==> src/rtl/dmem_pkg.sv <==
// Shared constants and FSM state encoding for the data memory responder.
package dmem_pkg;

  localparam int WORD_W          = 16;
  localparam int DEPTH_DEF       = 256;
  localparam int WAIT_CYCLES_DEF = 2;
  localparam int CNT_W           = 4;

  typedef enum logic [1:0] {
    ST_IDLE = 2'b00,
    ST_WAIT = 2'b01,
    ST_RESP = 2'b10
  } state_t;

endpackage

==> src/rtl/data_mem_responder_if.sv <==
// MEM-stage load/store bus between the datapath (master) and the data memory (slave).
interface data_mem_responder_if;
  import dmem_pkg::*;

  logic              req;
  logic              we;
  logic [WORD_W-1:0] addr;
  logic [WORD_W-1:0] wdata;
  logic              ready;
  logic [WORD_W-1:0] rdata;
  logic              err;
  logic              stall;

  modport master (
    output req, we, addr, wdata,
    input  ready, rdata, err, stall
  );

  modport slave (
    input  req, we, addr, wdata,
    output ready, rdata, err, stall
  );

endinterface

==> src/rtl/dmem_array.sv <==
// DEPTH x 16 storage: synchronous write, registered read with a clear path for bad addresses.
module dmem_array
  import dmem_pkg::*;
#(
  parameter int DEPTH = DEPTH_DEF,
  parameter int AW    = 8
) (
  input  logic              clk,
  input  logic              reset,
  input  logic              wr_en,
  input  logic              rd_en,
  input  logic              rd_clr,
  input  logic [AW-1:0]     addr,
  input  logic [WORD_W-1:0] wdata,
  output logic [WORD_W-1:0] rd_data
);

  logic [WORD_W-1:0] mem [DEPTH];

  // Store path; contents survive reset.
  always_ff @(posedge clk) begin
    if (wr_en) mem[addr] <= wdata;
  end

  // Load result register; holds until the next load completes.
  always_ff @(posedge clk or posedge reset) begin
    if (reset)      rd_data <= '0;
    else if (rd_en) rd_data <= rd_clr ? '0 : mem[addr];
  end

endmodule

==> src/rtl/data_mem_responder.sv <==
// Data memory responder: req/ready handshake with a fixed access latency and a
// stall output that freezes the datapath while an access is in flight.
module data_mem_responder
  import dmem_pkg::*;
#(
  parameter int DEPTH       = DEPTH_DEF,
  parameter int WAIT_CYCLES = WAIT_CYCLES_DEF
) (
  input  logic                 clk,
  input  logic                 reset,
  data_mem_responder_if.slave  bus
);

  localparam int                AW       = (DEPTH > 1) ? $clog2(DEPTH) : 1;
  localparam logic [WORD_W:0]   DEPTH_L  = (WORD_W+1)'(DEPTH);
  localparam logic [CNT_W-1:0]  WAIT_CNT = CNT_W'(WAIT_CYCLES);

  if (WAIT_CYCLES < 0 || WAIT_CYCLES > 15) begin : g_wait_range
    $error("data_mem_responder: WAIT_CYCLES must be within 0..15");
  end

  state_t            state;
  logic [CNT_W-1:0]  cnt;
  logic              ready_q;
  logic              err_q;

  logic              we_q;
  logic [WORD_W-1:0] addr_q;
  logic [WORD_W-1:0] wdata_q;

  logic              accept;
  logic              fire;
  logic              in_range;
  logic              wr_en;
  logic              rd_en;
  logic [WORD_W-1:0] rd_data;

  // A new request is taken from IDLE, or from RESP for back-to-back service.
  assign accept   = bus.req && (state == ST_IDLE || state == ST_RESP);
  assign fire     = (state == ST_WAIT) && (cnt == '0);
  assign in_range = ({1'b0, addr_q} < DEPTH_L);
  assign wr_en    = fire && we_q && in_range;
  assign rd_en    = fire && !we_q;

  // Request latch: fields captured once at acceptance, ignored afterwards.
  always_ff @(posedge clk) begin
    if (accept) begin
      we_q    <= bus.we;
      addr_q  <= bus.addr;
      wdata_q <= bus.wdata;
    end
  end

  // Control FSM with wait counter and registered ready/err pulses.
  always_ff @(posedge clk or posedge reset) begin
    if (reset) begin
      state   <= ST_IDLE;
      cnt     <= '0;
      ready_q <= 1'b0;
      err_q   <= 1'b0;
    end else begin
      ready_q <= 1'b0;
      err_q   <= 1'b0;
      case (state)
        ST_IDLE: begin
          if (bus.req) begin
            state <= ST_WAIT;
            cnt   <= WAIT_CNT;
          end
        end
        ST_WAIT: begin
          if (cnt != '0) begin
            cnt <= cnt - CNT_W'(1);
          end else begin
            state   <= ST_RESP;
            ready_q <= 1'b1;
            err_q   <= !in_range;
          end
        end
        ST_RESP: begin
          if (bus.req) begin
            state <= ST_WAIT;
            cnt   <= WAIT_CNT;
          end else begin
            state <= ST_IDLE;
          end
        end
        default: state <= ST_IDLE;
      endcase
    end
  end

  dmem_array #(
    .DEPTH (DEPTH),
    .AW    (AW)
  ) u_array (
    .clk     (clk),
    .reset   (reset),
    .wr_en   (wr_en),
    .rd_en   (rd_en),
    .rd_clr  (!in_range),
    .addr    (addr_q[AW-1:0]),
    .wdata   (wdata_q),
    .rd_data (rd_data)
  );

  assign bus.ready = ready_q;
  assign bus.err   = err_q;
  assign bus.rdata = rd_data;
  assign bus.stall = (state == ST_WAIT);

endmodule

==> src/flat_wrapper.sv <==
// flat-port wrapper written by rule: the top's interface ports become plain ports
module data_mem_responder_flat import dmem_pkg::*;
#(
  parameter int DEPTH       = DEPTH_DEF,
  parameter int WAIT_CYCLES = WAIT_CYCLES_DEF
)
  (clk, reset, bus_req, bus_we, bus_addr, bus_wdata, bus_ready, bus_rdata, bus_err, bus_stall);
  data_mem_responder_if bus_i ();
  input  logic clk;
  input  logic reset;
  input wire logic [$bits(bus_i.req)-1:0] bus_req;
  input wire logic [$bits(bus_i.we)-1:0] bus_we;
  input wire logic [$bits(bus_i.addr)-1:0] bus_addr;
  input wire logic [$bits(bus_i.wdata)-1:0] bus_wdata;
  output wire logic [$bits(bus_i.ready)-1:0] bus_ready;
  output wire logic [$bits(bus_i.rdata)-1:0] bus_rdata;
  output wire logic [$bits(bus_i.err)-1:0] bus_err;
  output wire logic [$bits(bus_i.stall)-1:0] bus_stall;
  assign bus_i.req = bus_req;
  assign bus_i.we = bus_we;
  assign bus_i.addr = bus_addr;
  assign bus_i.wdata = bus_wdata;
  assign bus_ready = bus_i.ready;
  assign bus_rdata = bus_i.rdata;
  assign bus_err = bus_i.err;
  assign bus_stall = bus_i.stall;
  data_mem_responder #(.DEPTH(DEPTH), .WAIT_CYCLES(WAIT_CYCLES)) u_core (.clk(clk), .reset(reset), .bus(bus_i));
endmodule
==> config.mk <==
export PLATFORM = ihp-sg13g2
export DESIGN_NAME = data_mem_responder_flat
export DESIGN_NICKNAME = d
export VERILOG_FILES = /design/src/rtl/dmem_pkg.sv /design/src/rtl/data_mem_responder_if.sv /design/src/rtl/dmem_array.sv /design/src/rtl/data_mem_responder.sv /design/src/flat_wrapper.sv
export SDC_FILE = /design/constraint.sdc
export NUM_CORES = 2
export LEC_CHECK = 0
export BUFFER_PORTS_ARGS = -buffer_cell sg13g2_buf_2
export CAP_MARGIN = 10
export CORE_MARGIN = 18
export CORE_UTILIZATION = 40
export CTS_CLUSTER_SIZE = 7
export DETAILED_ROUTE_END_ITERATION = 8
export PLACE_DENSITY = 0.65
export SLEW_MARGIN = 20
export SYNTH_ARGS = -nofsm -noshare
export SYNTH_HDL_FRONTEND = slang
export SYNTH_SLANG_ARGS = --single-unit
export TNS_END_PERCENT = 10
==> constraint.sdc <==
create_clock -name clk -period 2.9 [get_ports clk]
set_input_delay 0.29 -clock clk [delete_from_list [all_inputs] [get_ports clk]]
set_output_delay 0.29 -clock clk [all_outputs]
set_load 0.05 [all_outputs]
After elaboration in Yosys (flattened, before gate mapping). Memories as Yosys holds them, arrays and structs flattened. A register that Yosys moved wholly into a read port is not among the register bits. Cells that the tools add are included. Widths: inputs -> output; s select.

Flip-flop bits (word level): 57. Memory bits (writable): 4096. Input bits: 36. Logic and storage cells: 47. Memories kept: 1.

Memories: u_core.u_array.mem (words 256, width 16, rd ports 1, clocked after Yosys merged registers in 1, write ports 1, line dmem_array.sv:18) `logic [WORD_W-1:0] mem [DEPTH];`.

Add/sub/neg operators: 1. Magnitude comparators: 1. Equal/unequal tests: 6. Multiplexer cells: 15. Reduce and logical (&&, ||, !) cells: 15.

Operators with widths (count): $lt 16x9->1 const B (1); $mux 16 (1); $mux 4 (2); $mux 8 (1); $pmux 4 s2 (1); $mux 1 (7); $pmux 2 s3 (1); $logic_and 1x1->1 (5); $logic_not 4->1 (1); $mux 2 (2); $ne 2x1->1 const B (2); $ne 2x2->1 const B (2); $reduce_bool 4->1 (1); $sub 4x1->4 const B (1); $reduce_and 3->1 (1); $eq 2x1->1 const B (1); $eq 2x2->1 const B (1); $logic_not 1->1 (2); $logic_not 2->1 (1); $reduce_and 2->1 (1); $reduce_bool 2->1 (1); $reduce_or 2->1 (1); $logic_or 1x1->1 (1).

Logic depth before layout (Yosys ltp).
Word-level depth: 6. Depth in mapped cells: 15. Mapped depth without buffers: 9.

By module. Synthesis repeated with hierarchy kept, for this count alone.

Cell total of the unflattened synthesis: 12296. Area, all modules: 354537.3 um2.

Modules (own cells, without submodules): dmem_array (instances 1, cells an instance 12184, area an instance 351519.9 um2, seq. area each 201441.9 um2); data_mem_responder (instances 1, cells an instance 112, area an instance 3017.3 um2, seq. area each 2008.5 um2).

Worst setup path before layout. OpenSTA, ideal clock, no wires.

Path kind: flip-flop to flip-flop. Start point: register u_core.state[0]. End point: memory u_core.u_array.mem[56][10]. Arrival time: 1708 ps. Required time: 2778 ps. Path slack: 1070 ps. Cell stages (with the launch flop): 16. Path buffers: 7. Clock period less this slack: 1830 ps. Cells stage by stage: dfrbpq_1 > nand2b_1 > buf_4 > inv_1 > and2_1 > buf_8 > nand3_1 > buf_4 > nor3_2 > nand2_2 > buf_8 > buf_16 > nor2_2 > buf_8 > buf_16 > mux2_1.

Cells in the longest elaborated chain, start to end: 6.

RTL lines: start: declaration (line data_mem_responder.sv:22) `state_t state;`; start signal: assignment (line data_mem_responder.sv:57) `state <= ST_IDLE;`; start signal: assignment (line data_mem_responder.sv:67) `state <= ST_WAIT;`; start signal: assignment (line data_mem_responder.sv:75) `state <= ST_RESP;`; $eq 2x1->1; net bus_stall (line flat_wrapper.sv:18) `output wire logic [$bits(bus_i.stall)-1:0] bus_stall;`; $logic_and 1x1->1 (line data_mem_responder.sv:40) `assign fire = (state == ST_WAIT) && (cnt == '0);`; net u_core.fire (line data_mem_responder.sv:32) `logic fire;`; $logic_and 1x1->1 (2 in a row) (line data_mem_responder.sv:42) `assign wr_en = fire && we_q && in_range;`; $mux 1 (line dmem_array.sv:22) `if (wr_en) mem[addr] <= wdata;`; $mux 1 (not written as such) (line dmem_array.sv:22); end: declaration (line dmem_array.sv:18).

The timed path passes the listed nets, and every way through them passes these cells.

==> results.ini <==
[clocking]
clk_path_buf_depth=5
cts-root-buf=buf_16
cts_tree=built
cts.clk_slew.worst_paths_ps=20
insertion_delay_ps=610
htree_levels=7
cts_buffers=792
cts_sinks=4161

[floorplanning]
die_area_um2=968000
core-area_um2=895000
start_util_pct=40.1
tap_cells=0
die_height_um=984
num_rows=250
die_w_um=984
io_pins=55

[power_and_ir_drop]
p_sw_uw=46400
leakagePower_uw=32.5
swShare_pct=24.8
power.clock.fraction_pct=32.9
peakVddDrop_uv=11600
power.total_uw=187000
p_per_area_nw_per_um2=438
internal-power_uw=141000
p_seq_share_pct=42.3
p_comb_share_pct=24.8

[timing]
drv_fanout=7
setup_viol=1
finalCriticalPeriod_ps=2970
report.final.slew_viol_count=0
holdWs_ps=290
slew_headroom_pct=62.6
skew_ps=49.6
worstMarginPinSlew_ps=938
finalCritPeriodShare_pct=102
clock.fmax_mhz=337
hold_viol_final=0
rsz0062_at_grt=yes
setup_ws_ps=-66.3
finalSetupTns_ps=-66.3

[yosys]
synth_area_um2=359000
yosys-top-cells-area=dfrbpq_1 57%, mux2_1 22%, mux4_1 10%
ys_types=34
yosysTopAreaCell=dfrbpq_1
avgSynthCellArea_um2=28.2
yosys_warnings=1
synth_top_area_share_pct=56.7
syn-instance-count=12800
seq_area_frac_synth_pct=56.7
ys_ff_latch=4161
ys.flop_type=dfrbpq_1

[cells_and_area]
drive_gt1_share_pct=9.78
fillers=47500
area_delta_synth_final_pct=18.8
final_core_util_pct=47.7
fin_nets=18600

[min_path]
hold_class=in2reg
holdPathStages=3

[job]
maxCapViolations=0

[grt]
overflow=0
track_usage_pct=11.4
antenna_found_initial=26
grt_pass1_vias=127000
grt_use_metal4_pct=0.736
grt_pass1_wl_um=1200000
grt.metal3_usage_pct=19.7
grt_max_degree=17
top_usage_layer=Metal2
use_metal2_pct=25.5

[detailed_routing]
ant_nets=0
first_pass_iters=5
drc_errors=0
via_count=120000
totalWireLength_um=881000
post_drt_wl_per_cell_um=47.2
viasPerCell=6.43
drtIter0Drc=7984

[place]
hpwl_um=677000
gp_congestion=0.538
place_ws_ps=-281
portBuffers=54

[worst_setup_path]
crit_path_end_kind=flip-flop
worstPathRequired_ps=3340
r2r_cells=12
cp_max_fo=8
arrival_ps=3400
cp-start-kind=flip-flop
crit_type=reg2reg

[run_status]
status=finished with violations
violations=max-fanout violations, negative setup slack

[kinds of logic (layout without fill, tap and decap cells)]
family,count (synthesis),in the layout,synth area share (%)
flip-flops,4161,4161,56.7
other,1,4154,0.00202
buffers and inverters,1559,3282,6.32
AND/OR/NAND/NOR,1048,1048,2.61
multiplexers,5376,5376,32.5
AO/OA/AOI/OAI,620,620,1.84
[cell type report]
cell class,instances,area (um^2),area share [%]
Sequential cell,4161,204000,47.7
Multi-Input combinational cell,7044,133000,31.1
Clock buffer,837,38000,8.89
Tie cell,4137,30000,7.03
Timing Repair Buffer,2407,21900,5.14
Inverter,35,196,0.0459
Antenna cell,17,92.5,0.0217
Clock inverter,3,18.1,0.00425
[registers in the layout (all words and copies together) (netlist names), named ones only]
name / flops
u_core.addr_q: 16
u_core.wdata_q: 16
u_core.bus.ready: 1
u_core.u_array.mem: 4096
u_core.u_array.rd_data: 16
u_core.bus.err: 1
u_core.we_q: 1
u_core.state: 2
u_core.cnt: 4
[through the flow]
stage          std cells  instance area, um^2
3_5_place_dp       17700               388000
4_1_cts            18600               427000
3_3_place_gp       17700               388000
6_report           18600               427000
5_1_grt            18600               427000
2_1_floorplan      16900               389000
[power groups by stage]
stage | Sequential (uW) | Clock (uW) | Combinational, uW
after CTS | 79200 | 61400 | 45800
after detailed placement | 79800 | 0 | 45600
after global routing | 79200 | 63700 | 48400
final | 79200 | 61600 | 46400
after floorplan | 79000 | 0 | 28500
after global placement | 79800 | 0 | 45700
[layout by cell type, fill, tap and decap left out, types with 5 or more instances in the layout]
cell	instances
mux2_1	4409
dfrbpq_1	4160
tiehi	4137
buf_1	1558
mux4_1	966
buf_16	839
buf_2	530
nand2_1	253
o21ai_1	221
a22oi_1	169
buf_4	147
nand2b_1	144
nor2_1	137
nand2_2	125
a221oi_1	117
buf_8	112
a21oi_1	101
nand3_1	80
and2_1	61
dlygate4sd3_1	58
nor2b_1	48
nand4_1	47
nor2_2	43
inv_1	34
nor3_1	32
nor4_1	19
antennanp	17
or2_1	16
a21o_1	11
nand3b_1	9
nor3_2	7
and3_1	5
[worst paths after layout]
check                                        endpoint     startpoint  slack, ps
hold / removal                      u_core.wdata_q[7]   bus_wdata[7]        290
setup / recovery            u_core.u_array.rd_data[5]      flip-flop        -70
setup reg to reg            u_core.u_array.rd_data[5]      flip-flop        -70
max in group asynchronous  u_core.u_array.rd_data[10]          reset       1880
min in group asynchronous   u_core.u_array.rd_data[3]          reset        390
hold reg to reg                         u_core.cnt[3]  u_core.cnt[3]        290
[critical path, stage by stage (launching register included)]
cell and delay (ps):
dfrbpq_2 260, buf_1 110, buf_8 110, and2_1 290, buf_8 200, buf_1 180
a221oi_1 410, a21o_1 170, o21ai_1 90, nand3_1 80, o21ai_1 140, o21ai_1 570
o21ai_1 160
[timing repair]
item	CTS	global route
hold buffers	55	3
hold endpoints to repair	46	3
pin swaps	6	20
gates resized for setup	19	52
setup endpoints to repair	13	13
setup buffers	0	3
[layer usage]
layer,wire length [um],vias up,share of wire (%)
Metal4,36600,164,4.2
Metal3,414000,3065,47
Metal5,3770,-,0.43
Metal2,427000,57800,48
Metal1,-,58800,-
[synthesized netlist by cell type, types with 102 or more instances]
master,n
nand2_1,254
mux2_1,4410
o21ai_1,221
a22oi_1,169
buf_1,599
a221oi_1,117
nand2b_1,145
a21oi_1,102
buf_2,194
buf_4,252
buf_8,412
mux4_1,966
nand2_2,124
dfrbpq_1,4161
nor2_1,139
No activity file was read; power rests on OpenSTA's default activity.
